### src/rtl/rs232_rx.sv
// RS-232 receiver: 8 data bits LSB first, 1 stop bit, mid-bit sampling off a 2-flop synchronizer.
// Define RS232_RX_PARITY_EN to add one even-parity bit between the data and stop bits.
module rs232_rx #(
    parameter int CLK_REF   = 100,
    parameter int BAUD_RATE = 115200
) (
    input  logic       clk_ref,
    input  logic       rst,
    input  logic       i_rx_pin,
    output logic [7:0] o_rx_dat,
    output logic       o_rx_valid,
    output logic       o_rx_frame_err,
    output logic       o_rx_parity_err,
    output logic       o_rx_busy
);

    localparam int BIT_CNT  = CLK_REF * 1000000 / BAUD_RATE;
    localparam int HALF_CNT = BIT_CNT / 2;
    localparam int CW       = $clog2(BIT_CNT);

    typedef enum logic [2:0] {
        StIdle,
        StStart,
        StData,
`ifdef RS232_RX_PARITY_EN
        StParity,
`endif
        StStop
    } state_e;

    state_e          state_q, state_d;
    logic [1:0]      sync_q;
    logic            prev_q;
    logic [CW-1:0]   cnt_q, cnt_d;
    logic [2:0]      bit_q, bit_d;
    logic [7:0]      shift_q, shift_d;
    logic [7:0]      dat_q, dat_d;
    logic            valid_q, valid_d;
    logic            ferr_q, ferr_d;
    logic            rx;
    logic            fall;
    logic            at_bit;
    logic            par_bad;

`ifdef RS232_RX_PARITY_EN
    logic            par_bad_q, par_bad_d;
    logic            perr_q, perr_d;
    assign par_bad = par_bad_q;
`else
    assign par_bad = 1'b0;
`endif

    assign rx     = sync_q[1];
    assign fall   = prev_q & ~rx;
    assign at_bit = (cnt_q == CW'(BIT_CNT - 1));

    always_comb begin
        state_d  = state_q;
        cnt_d    = at_bit ? '0 : cnt_q + CW'(1);
        bit_d    = bit_q;
        shift_d  = shift_q;
        dat_d    = dat_q;
        valid_d  = 1'b0;
        ferr_d   = 1'b0;
`ifdef RS232_RX_PARITY_EN
        par_bad_d = par_bad_q;
        perr_d    = 1'b0;
`endif
        unique case (state_q)
            StIdle: begin
                cnt_d = '0;
                bit_d = '0;
                if (fall) state_d = StStart;
            end
            StStart: begin
                // Mid start bit: a line back high means the edge was a glitch.
                if (cnt_q == CW'(HALF_CNT - 1)) begin
                    cnt_d   = '0;
                    state_d = rx ? StIdle : StData;
                end
            end
            StData: begin
                if (at_bit) begin
                    shift_d = {rx, shift_q[7:1]};
                    bit_d   = bit_q + 3'd1;
                    if (bit_q == 3'd7) begin
`ifdef RS232_RX_PARITY_EN
                        state_d = StParity;
`else
                        state_d = StStop;
`endif
                    end
                end
            end
`ifdef RS232_RX_PARITY_EN
            StParity: begin
                if (at_bit) begin
                    par_bad_d = rx ^ (^shift_q);
                    state_d   = StStop;
                end
            end
`endif
            StStop: begin
                if (at_bit) begin
                    state_d = StIdle;
                    ferr_d  = ~rx;
`ifdef RS232_RX_PARITY_EN
                    perr_d  = par_bad;
`endif
                    if (rx && !par_bad) begin
                        dat_d   = shift_q;
                        valid_d = 1'b1;
                    end
                end
            end
            default: state_d = StIdle;
        endcase
    end

    always_ff @(posedge clk_ref) begin
        if (rst) begin
            state_q <= StIdle;
            sync_q  <= 2'b11;
            prev_q  <= 1'b1;
            cnt_q   <= '0;
            bit_q   <= '0;
            shift_q <= '0;
            dat_q   <= '0;
            valid_q <= 1'b0;
            ferr_q  <= 1'b0;
`ifdef RS232_RX_PARITY_EN
            par_bad_q <= 1'b0;
            perr_q    <= 1'b0;
`endif
        end else begin
            state_q <= state_d;
            sync_q  <= {sync_q[0], i_rx_pin};
            prev_q  <= rx;
            cnt_q   <= cnt_d;
            bit_q   <= bit_d;
            shift_q <= shift_d;
            dat_q   <= dat_d;
            valid_q <= valid_d;
            ferr_q  <= ferr_d;
`ifdef RS232_RX_PARITY_EN
            par_bad_q <= par_bad_d;
            perr_q    <= perr_d;
`endif
        end
    end

    assign o_rx_dat       = dat_q;
    assign o_rx_valid     = valid_q;
    assign o_rx_frame_err = ferr_q;
    assign o_rx_busy      = (state_q != StIdle);
`ifdef RS232_RX_PARITY_EN
    assign o_rx_parity_err = perr_q;
`else
    assign o_rx_parity_err = 1'b0;
`endif

endmodule
### config.mk
export PLATFORM = asap7
export DESIGN_NAME = rs232_rx
export DESIGN_NICKNAME = d
export VERILOG_FILES = /design/src/rtl/rs232_rx.sv
export SDC_FILE = /design/constraint.sdc
export NUM_CORES = 1
export LEC_CHECK = 0
export ABC_AREA = 1
export BUFFER_PORTS_ARGS = -buffer_cell BUFx2_ASAP7_75t_R
export CAP_MARGIN = 20
export CORE_MARGIN = 1
export CORE_UTILIZATION = 46
export CORNER = BC
export CTS_CLUSTER_DIAMETER = 40
export CTS_CLUSTER_SIZE = 8
export DETAILED_ROUTE_END_ITERATION = 12
export MAX_ROUTING_LAYER = M5
export PLACE_DENSITY = 0.67
export SETUP_SLACK_MARGIN = 40.0
export SYNTH_ARGS = -nofsm -noshare
export SYNTH_HDL_FRONTEND = slang
export SYNTH_SLANG_ARGS = --single-unit
### constraint.sdc
# times in ps, capacitances in fF
create_clock -name clk_ref -period 165 [get_ports clk_ref]
set_input_delay 24.75 -clock clk_ref [delete_from_list [all_inputs] [get_ports clk_ref]]
set_output_delay 24.75 -clock clk_ref [all_outputs]
set_load 0.5 [all_outputs]
==> flow_metrics.env, run 1 <==
export IMPL_ant_nets=0
export IMPL_grtUsageTotal=0.0776
export IMPL_power_w=0.000710
export IMPL_postPlaceCellArea_um2=33.1
export IMPL_grt_busiest_layer="M2"
export IMPL_design_area_um2=37.1
export IMPL_period_share=1.02
export IMPL_yosysUniqueCellTypes=25
export IMPL_power_density_mw_per_mm2=19100
export IMPL_worstPathArrival_ps=199
export IMPL_hpwl_um=311
export IMPL_cts_root_buf="BUFx2"
export IMPL_ioPinCount=15
export IMPL_firstDrtPassIters=2
export IMPL_holdCritPathClass="input port to register"
export IMPL_grt_pass1_vias=1743
export IMPL_grtUsagem3=0.113
export IMPL_finalSetupViolations=12
export IMPL_grt_pass1_wl_um=756
export IMPL_drt_iter0_markers=21
export IMPL_synthesis_nets=228
export IMPL_cp_required_ps=196
export IMPL_layout_drive_gt1_share=0.465
export IMPL_synth_area_um2=28.4
export IMPL_final_common_cell="BUFx3"
export IMPL_fp_dieW_um=9.85
export IMPL_violations="negative setup slack"
export IMPL_routed_via_density=5.48
export IMPL_cap_viol_max_count=0
export IMPL_die_area_um2=97.1
export IMPL_port_buffers=13
export IMPL_max_slew_margin=0.841
export IMPL_yosysSeqAreaShare=0.370
export IMPL_clk_path_buf_depth=2
export IMPL_place_congestion=0.550
export IMPL_rsz0062_at_grt="true"
export IMPL_finalHoldViolCount=0
export IMPL_fin_skew_ps=3.72
export IMPL_wl_per_cell_um=1.28
export IMPL_htreeDepth=2
export IMPL_slew_violations=0
export IMPL_design_core_area_um2=58.8
export IMPL_seq_area_um2=10.6
export IMPL_netlist_instances=225
export IMPL_cts_buffers=5
export IMPL_worst_pin_slew_ps=50.9
export IMPL_startpoint_type="register"
export IMPL_ys_ff_latch=36
export IMPL_finalWorstSetupSlack_ps=-2.52
export IMPL_grt_max_degree=15
export IMPL_grtUsagem4=0.0171
export IMPL_synthToLayoutAreaGrowth_pct=30.9
export IMPL_cts_tree="done"
export IMPL_clk_pin_slew_ps=27
export IMPL_vias=1875
export IMPL_rows=28
export IMPL_end_kind="register"
export IMPL_worstSetupPathType="register to register"
export IMPL_grt_use_m2=0.142
export IMPL_outcome="complete, but fails checks"
export IMPL_drc=0
export IMPL_irDropWorstVdd_mv=5.60
export IMPL_p_leak_nw=27.9
export IMPL_n_fill_cell=312
export IMPL_min_period_ps=168
export IMPL_die_h_um=9.85
export IMPL_multi_input_area_um2=16.3
export IMPL_yosysWarnings=1
export IMPL_synth_avg_cell_area_um2=0.126
export IMPL_wl_um=438
export IMPL_diodes=0
export IMPL_mostFrequentLayoutCells="BUFx3 (53), INVx1 (30), DFFHQNx1 (28), NOR2x1 (26), NAND2x1 (22)"
export IMPL_clock_sinks=36
export IMPL_final_nets=288
export IMPL_clk_latency_ps=39
export IMPL_start_util=0.483
export IMPL_fmax_ghz=5.97
export IMPL_grt_ovfl_total=0
export IMPL_path_max_fanout=5
[metrics by stage]
stage          hold slack, ps  setup WS, ps  std cells  setup TNS [ps]   util
6_report                 9.89         -2.52        342           -19.4  0.632
3_5_place_dp             30.9         -6.42        314           -81.2  0.563
4_1_cts                  8.46         -4.20        339           -26.3  0.624
2_1_floorplan            29.3         -16.9        225            -197      -
5_1_grt                  7.09         -11.3        342            -162  0.632
3_3_place_gp             30.7         -5.03        314           -48.8  0.563
[flip-flops by register name, summed over array words and instances (netlist names)]
register        count
cnt_q              10
o_rx_frame_err      1
o_rx_dat            8
bit_q               3
sync_q              2
prev_q              1
o_rx_valid          1
shift_q             8
state_q             2
[worst max-delay path, stage by stage (launching register included)]
cell	delay, ps
DFFHQNx2	49
NOR2x2	15
NAND3x2	17
NOR2x2	15
NAND2x2	16
BUFx6f	17
AND2x4	13
OA21x2	15
[area by class of cell]
class                   count  area share
inverters                  36      0.0452
clock inverters             1     0.00196
flip-flops and latches     36       0.286
well taps                  56      0.0440
multi-input cells         142       0.438
repair buffers             63       0.156
clock buffers               7      0.0279
tie cells                   1     0.00118
[where the power goes]
part	internal (W)	switching, W
sequential	0.000334	0.00000506
combinational	0.0000343	0.0000514
clock	0.000166	0.000120
total	0.000534	0.000176
[per-layer routing]
layer	up-vias	wire [um]
M7	-	0
M6	0	0
M5	0	10
M4	11	23
M3	66	207
M2	993	198
M1	805	-
[repair_timing]
item	in CTS	in global routing
hold buffers	1	0
setup buffers	15	3
endpoints found under the setup margin	42	44
gates cloned	1	0
gates resized for setup	27	5
hold endpoints to repair	1	0
pin swaps	19	16
[synthesized netlist by cell type (all sizes together)]
library cell  count  area share
AND2             13       0.040
AND3              8       0.025
AND4              2      0.0072
AO21              3      0.0092
AOI21            13       0.053
BUF              10       0.035
DFFHQN           36        0.37
INV              36       0.055
NAND2            27       0.089
NAND3             5       0.038
NOR2             35        0.12
NOR3              2       0.011
OA21              9       0.032
OAI21            13       0.053
OR2               1      0.0031
OR4               2      0.0072
TIELO             1      0.0015
XNOR2             3       0.017
XOR2              6       0.034
[cell families after synthesis]
family,Yosys count,share of synthesized area
simple gates,95,0.339
xor+xnor,9,0.0509
flops,36,0.370
compound gates,38,0.149
buf+inv,46,0.0904
other cells,1,0.00154
[final timing paths]
check | startpoint | endpoint | slack (ps) | depth (start not counted)
setup reg to reg | cnt_q[0]$_SDFF_PP0_ | shift_q[3]$_SDFFE_PP0P_ | -3 | 7
hold / removal | i_rx_pin | sync_q[0]$_SDFF_PP1_ | 10 | 3
hold reg to reg | sync_q[0]$_SDFF_PP1_ | sync_q[1]$_SDFF_PP1_ | 28 | 1
setup / recovery | cnt_q[0]$_SDFF_PP0_ | shift_q[3]$_SDFFE_PP0P_ | -3 | 7
(Power assumes the default switching activity.)
==> run 2, diff against run 1 <==
--- a/config.mk
+++ b/config.mk
@@ -8,14 +8,17 @@
 export ABC_AREA = 1
 export BUFFER_PORTS_ARGS = -buffer_cell BUFx2_ASAP7_75t_R
 export CAP_MARGIN = 20
+export CELL_PAD_IN_SITES_DETAIL_PLACEMENT = 1
+export CELL_PAD_IN_SITES_GLOBAL_PLACEMENT = 1
 export CORE_MARGIN = 1
-export CORE_UTILIZATION = 46
+export CORE_UTILIZATION = 43
 export CORNER = BC
 export CTS_CLUSTER_DIAMETER = 40
 export CTS_CLUSTER_SIZE = 8
 export DETAILED_ROUTE_END_ITERATION = 12
+export GPL_TIMING_DRIVEN = 0
 export MAX_ROUTING_LAYER = M5
-export PLACE_DENSITY = 0.67
+export PLACE_DENSITY = 0.76
 export SETUP_SLACK_MARGIN = 40.0
 export SYNTH_ARGS = -nofsm -noshare
 export SYNTH_HDL_FRONTEND = slang
==> run 2 against run 1 <==
  * The run still ends with negative setup slack unresolved
  * Count of clock-buffer cells in the layout unchanged
  * Cell area up 2.7%
  * Wire length up 22%
  * Sequential power about the same
  * Setup slack worse by 2.8 ps
  * Global-route usage up 1.1 points
  * Sequential share of layout area down 0.75 points
  * Via count up 3.3%
==> flow_metrics.env, run 2 (synthesized netlist as in run 1, its figures left out) <==
export IMPL_outcome="complete, but fails checks"
export IMPL_violations="negative setup slack"
export IMPL_design_area_um2=38.1
export IMPL_highest_layer="M5"
export IMPL_pre_cts_slack_ps=-31.9
export IMPL_hpwl_um=320
export IMPL_grt_ovfl_total=0
export IMPL_vias=1937
export IMPL_drc=0
export IMPL_startpoint_type="register"
export IMPL_r2r_end="cnt_q[8]$_SDFF_PP0_"
export IMPL_fin_skew_ps=3.73
export IMPL_cts_root_buf="BUFx2"
export IMPL_final_nets=291
export IMPL_postLayoutCoreUtil=0.605
export IMPL_fp_dieW_um=10.1
export IMPL_max_slew_margin=0.839
export IMPL_layout_drive_gt1_share=0.488
export IMPL_ioPinCount=15
export IMPL_place_congestion=0.547
export IMPL_postPlaceCellArea_um2=31.4
export IMPL_finalHoldViolCount=0
export IMPL_grt_pass1_vias=1903
export IMPL_reg2regPathDepth=7
export IMPL_finalSetupViolations=22
export IMPL_slowest_stage="DFFHQNx2"
export IMPL_period_share=1.03
export IMPL_wl_per_cell_um=1.54
export IMPL_cts_buffers=5
export IMPL_power_w=0.000720
export IMPL_cts_tree="done"
export IMPL_hp_start="rst"
export IMPL_final_common_cell="BUFx3"
export IMPL_die_area_um2=102
export IMPL_largest_register="cnt_q"
export IMPL_worstPathArrival_ps=201
export IMPL_cap_viol_max_count=0
export IMPL_routed_via_density=5.58
export IMPL_worstSetupPathType="register to register"
export IMPL_worst_pin_slew_ps=51.5
export IMPL_die_h_um=10.1
export IMPL_min_period_ps=170
export IMPL_irDropWorstVdd_mv=6.81
export IMPL_htreeDepth=2
export IMPL_clock_sinks=36
export IMPL_rrSetupSlack_ps=-5
export IMPL_rsz0062_at_grt="true"
export IMPL_slew_violations=0
export IMPL_ant_nets=0
export IMPL_mostFrequentLayoutCells="BUFx3 (45), INVx1 (29), DFFHQNx1 (28), NOR2x1 (24), NAND2x1 (21)"
export IMPL_p_leak_nw=29.4
export IMPL_holdCritPathClass="input port to register"
export IMPL_firstDrtPassIters=3
export IMPL_synthToLayoutAreaGrowth_pct=34.4
export IMPL_finalWorstSetupSlack_ps=-5.28
export IMPL_drt_iter0_markers=44
export IMPL_fin_cells=347
export IMPL_wl_m3_um=265
export IMPL_fmax_ghz=5.87
export IMPL_path_max_fanout=8
export IMPL_rows=29
export IMPL_crit_top_cell="NOR2x2"
export IMPL_power_density_mw_per_mm2=18900
export IMPL_slowest_delay_ps=50
export IMPL_port_buffers=12
export IMPL_holdPathStages=3
export IMPL_clk_path_buf_depth=2
export IMPL_grt_pass1_wl_um=868
export IMPL_wl_um=533
export IMPL_largest_register_ffs=10
export IMPL_wl_m2_um=229
export IMPL_start_util=0.450
export IMPL_min_to="state_q[1]$_SDFFE_PP0P_"
export IMPL_clk_latency_ps=40
export IMPL_diodes=0
export IMPL_cp_required_ps=195
export IMPL_dr_wl_m4_um=25
export IMPL_grt_max_degree=13
export IMPL_r2r_start="cnt_q[0]$_SDFF_PP0_"
export IMPL_clk_pin_slew_ps=28
export IMPL_design_core_area_um2=63.0
export IMPL_dpl_cell_count=295
export IMPL_grtUsageTotal=0.0885
export IMPL_path_cells="NOR2x2 > NAND3x2 > NOR2x2 > BUFx3 > AOI21x1 > NAND2x2 > NOR2x1"
export IMPL_end_kind="register"
==> run 2: cell types whose count changed in the layout (fill, tap and decap cells not counted) <==
cell,before,now
BUFx2,9,14
NOR3x2,0,1
BUFx10,0,1
INVx3,2,4
INVx2,5,4
NOR2x2,9,11
NOR3x1,2,1
NAND2x2,5,6
NOR2x1,26,24
INVx1,30,29
NAND2x1,22,21
BUFx3,53,45
BUFx6f,6,11
==> run 2: final cells by class <==
type | instances | area [um^2]
clock inverter | 1 | 0.0729
fill | 459 | 24.9
buffer | 10 | 1.04
clock buffer | 7 | 1.04
multi-input combinational | 142 | 16.6
tap | 58 | 1.69
tie | 1 | 0.0437
inverter | 36 | 1.72
timing repair buffer | 56 | 5.37
sequential | 36 | 10.6
==> run 2: metrics by stage <==
| stage | setup TNS [ps] | hold slack [ps] |
|---|---|---|
| final | -70.4 | 4.04 |
| after global routing | -201 | 3.51 |
| after CTS | -85.7 | 3.83 |
| after detailed placement | -462 | 30.9 |
| after global placement | -449 | 30.7 |
| after floorplan | -197 | 29.3 |
==> run 2: worst max-delay path by stage <==
stage          slack [ps]                       end  depth (start not counted)                start
6_report               -5       cnt_q[8]$_SDFF_PP0_                          7  cnt_q[0]$_SDFF_PP0_
5_1_grt               -10       cnt_q[8]$_SDFF_PP0_                          7  cnt_q[1]$_SDFF_PP0_
4_1_cts                -6   shift_q[5]$_SDFFE_PP0P_                          7  cnt_q[0]$_SDFF_PP0_
3_5_place_dp          -32  o_rx_dat[2]$_SDFFE_PP0P_                          7  cnt_q[3]$_SDFF_PP0_
3_3_place_gp          -32  o_rx_dat[2]$_SDFFE_PP0P_                          7  cnt_q[3]$_SDFF_PP0_
2_1_floorplan         -17       cnt_q[8]$_SDFF_PP0_                          7  cnt_q[0]$_SDFF_PP0_
==> run 2: worst max-delay path, delay by kind of cell (launching register included) <==
kind | cells | cell delay [ps]
AND/OR/NAND/NOR | 5 | 77
AO/OA/AOI/OAI | 1 | 12
buffers and inverters | 1 | 17
flip-flops | 1 | 50
==> run 2: repair_timing <==
action | in CTS | in global routing
gates cloned | 1 | 0
setup endpoints to repair | 42 | 44
setup buffers | 35 | 6
pin swaps | 25 | 16
resized for setup | 28 | 15
hold buffers | 2 | 0
endpoints found under the hold margin | 2 | 0
==> run 2: layer usage <==
| layer | track usage | vias up |
|---|---|---|
| M7 | - | - |
| M6 | - | 0 |
| M5 | 0.0245 | 0 |
| M4 | 0.0174 | 19 |
| M3 | 0.133 | 42 |
| M2 | 0.155 | 1066 |
| M1 | - | 810 |
==> run 2: report_power, final <==
part / internal (W) / switching [W] / leakage, nW / total [W]
sequential: 0.000334 / 0.00000553 / 6.20 / 0.000339
combinational: 0.0000368 / 0.0000534 / 22.3 / 0.0000902
clock: 0.000166 / 0.000124 / 0.951 / 0.000290
total: 0.000537 / 0.000183 / 29.4 / 0.000720
==> run 3, diff against run 2 <==
--- a/config.mk
+++ b/config.mk
@@ -19,6 +19,7 @@
 export GPL_TIMING_DRIVEN = 0
 export MAX_ROUTING_LAYER = M5
 export PLACE_DENSITY = 0.76
+export RECOVER_POWER = 100
 export SETUP_SLACK_MARGIN = 40.0
 export SYNTH_ARGS = -nofsm -noshare
 export SYNTH_HDL_FRONTEND = slang
==> run 3 against run 2 <==
  * The flow still finishes with violations (negative setup slack)
  * Wire length is the same
  * Final cell count unchanged
  * Cell area is 0.42% lower
  * Critical path depth is the same
  * Sequential power barely moved
  * Power barely moved
  * Die area unchanged
  * Core utilization shrank 0.25 points
  * Via count barely moved
  * Largest cell class unchanged
==> flow_metrics.env, run 3 (synthesized netlist as in run 1, its figures left out) <==
export IMPL_finalSetupViolations=22
export IMPL_cts_tree="done"
export IMPL_cap_viol_max_count=0
export IMPL_drt_iter0_markers=44
export IMPL_fin_skew_ps=3.73
export IMPL_holdCritPathClass="input port to register"
export IMPL_htreeDepth=2
export IMPL_largest_register_ffs=10
export IMPL_min_period_ps=170
export IMPL_routed_via_density=5.58
export IMPL_final_nets=291
export IMPL_power_density_mw_per_mm2=18900
export IMPL_clk_path_buf_depth=2
export IMPL_firstDrtPassIters=3
export IMPL_grt_pass1_vias=1903
export IMPL_worstPathArrival_ps=201
export IMPL_vias=1936
export IMPL_grt_ovfl_total=0
export IMPL_cp_required_ps=195
export IMPL_fp_dieW_um=10.1
export IMPL_cts_buffers=5
export IMPL_hpwl_um=320
export IMPL_largest_register="cnt_q"
export IMPL_synthToLayoutAreaGrowth_pct=33.9
export IMPL_max_slew_margin=0.839
export IMPL_fin_cells=347
export IMPL_end_kind="register"
export IMPL_period_share=1.03
export IMPL_p_leak_nw=29.0
export IMPL_worstSetupPathType="register to register"
export IMPL_start_util=0.450
export IMPL_design_core_area_um2=63.0
export IMPL_startpoint_type="register"
export IMPL_postLayoutCoreUtil=0.603
export IMPL_cts_root_buf="BUFx2"
export IMPL_ioPinCount=15
export IMPL_grt_pass1_wl_um=868
export IMPL_ant_nets=0
export IMPL_path_max_fanout=8
export IMPL_final_common_cell="BUFx3"
export IMPL_layout_drive_gt1_share=0.484
export IMPL_fmax_ghz=5.87
export IMPL_slew_violations=0
export IMPL_dpl_cell_count=295
export IMPL_die_area_um2=102
export IMPL_drc=0
export IMPL_diodes=0
export IMPL_port_buffers=12
export IMPL_rsz0062_at_grt="true"
export IMPL_grt_max_degree=13
export IMPL_clk_pin_slew_ps=28
export IMPL_violations="negative setup slack"
export IMPL_grtUsageTotal=0.0885
export IMPL_finalHoldViolCount=0
export IMPL_die_h_um=10.1
export IMPL_clock_sinks=36
export IMPL_irDropWorstVdd_mv=6.81
export IMPL_wl_um=533
export IMPL_worst_pin_slew_ps=51.5
export IMPL_place_congestion=0.547
export IMPL_finalWorstSetupSlack_ps=-5.28
export IMPL_wl_per_cell_um=1.54
export IMPL_mostFrequentLayoutCells="BUFx3 (35), INVx1 (30), DFFHQNx1 (28), BUFx2 (24), NOR2x1 (24)"
export IMPL_outcome="complete, but fails checks"
export IMPL_clk_latency_ps=40
export IMPL_rows=29
[run 3: path summary, 6_finish.rpt]
kind | start | endpoint | slack (ps) | cells past startpoint
max | cnt_q[0]$_SDFF_PP0_ | cnt_q[8]$_SDFF_PP0_ | -5 | 7
min | rst | state_q[1]$_SDFFE_PP0P_ | 4 | 3
max reg2reg | cnt_q[0]$_SDFF_PP0_ | cnt_q[8]$_SDFF_PP0_ | -5 | 7
min reg2reg | sync_q[0]$_SDFF_PP1_ | sync_q[1]$_SDFF_PP1_ | 32 | 1
[run 3: cell type report]
class                      count  area (um^2)
clock inverter                 1       0.0729
sequential                    36         10.6
clock buffer                   7         1.04
fill                         468         25.0
buffer                        10         1.02
inverter                      36         1.71
tie                            1       0.0437
timing repair buffer          56         5.23
multi-input combinational    142         16.6
tap                           58         1.69
[run 3: worst max-delay path, stage by stage (launching register included)]
cell and delay, ps:
DFFHQNx2 50, NOR2x2 16, NAND3x2 17, NOR2x2 15, BUFx3 17, AOI21x1 12, NAND2x2 17, NOR2x1 12
[run 3: stage by stage]
stage	setup TNS [ps]	hold slack, ps	total power, W	instance area, um^2	worst slack [ps]
final	-71.5	4.04	0.000719	38.0	-5.28
after global routing	-201	3.51	0.000737	38.0	-10.0
after CTS	-85.7	3.83	0.000718	37.0	-5.94
after detailed placement	-462	30.9	0.000423	31.4	-31.9
after global placement	-449	30.7	0.000423	31.4	-32.0
after floorplan	-197	29.3	0.000414	28.8	-16.9
[run 3: timing repair]
action	in CTS	in global routing
setup buffers	35	6
hold buffers	2	0
resized for setup	28	15
gates cloned	1	0
pin swaps	25	16
setup endpoints to repair	42	44
endpoints found under the hold margin	2	0
[run 3: report_power, final]
group	switching (W)	internal, W	leakage [nW]
Clock	0.000124	0.000166	0.951
Combinational	0.0000534	0.0000366	21.9
Sequential	0.00000552	0.000334	6.20
[run 3: layer usage]
metal / global-route usage / up-vias / wire, um
M1: - / 810 / -
M2: 0.155 / 1061 / 229
M3: 0.133 / 46 / 264
M4: 0.0174 / 19 / 26
M5: 0.0245 / 0 / 12
M6: - / 0 / 0
M7: - / - / 0
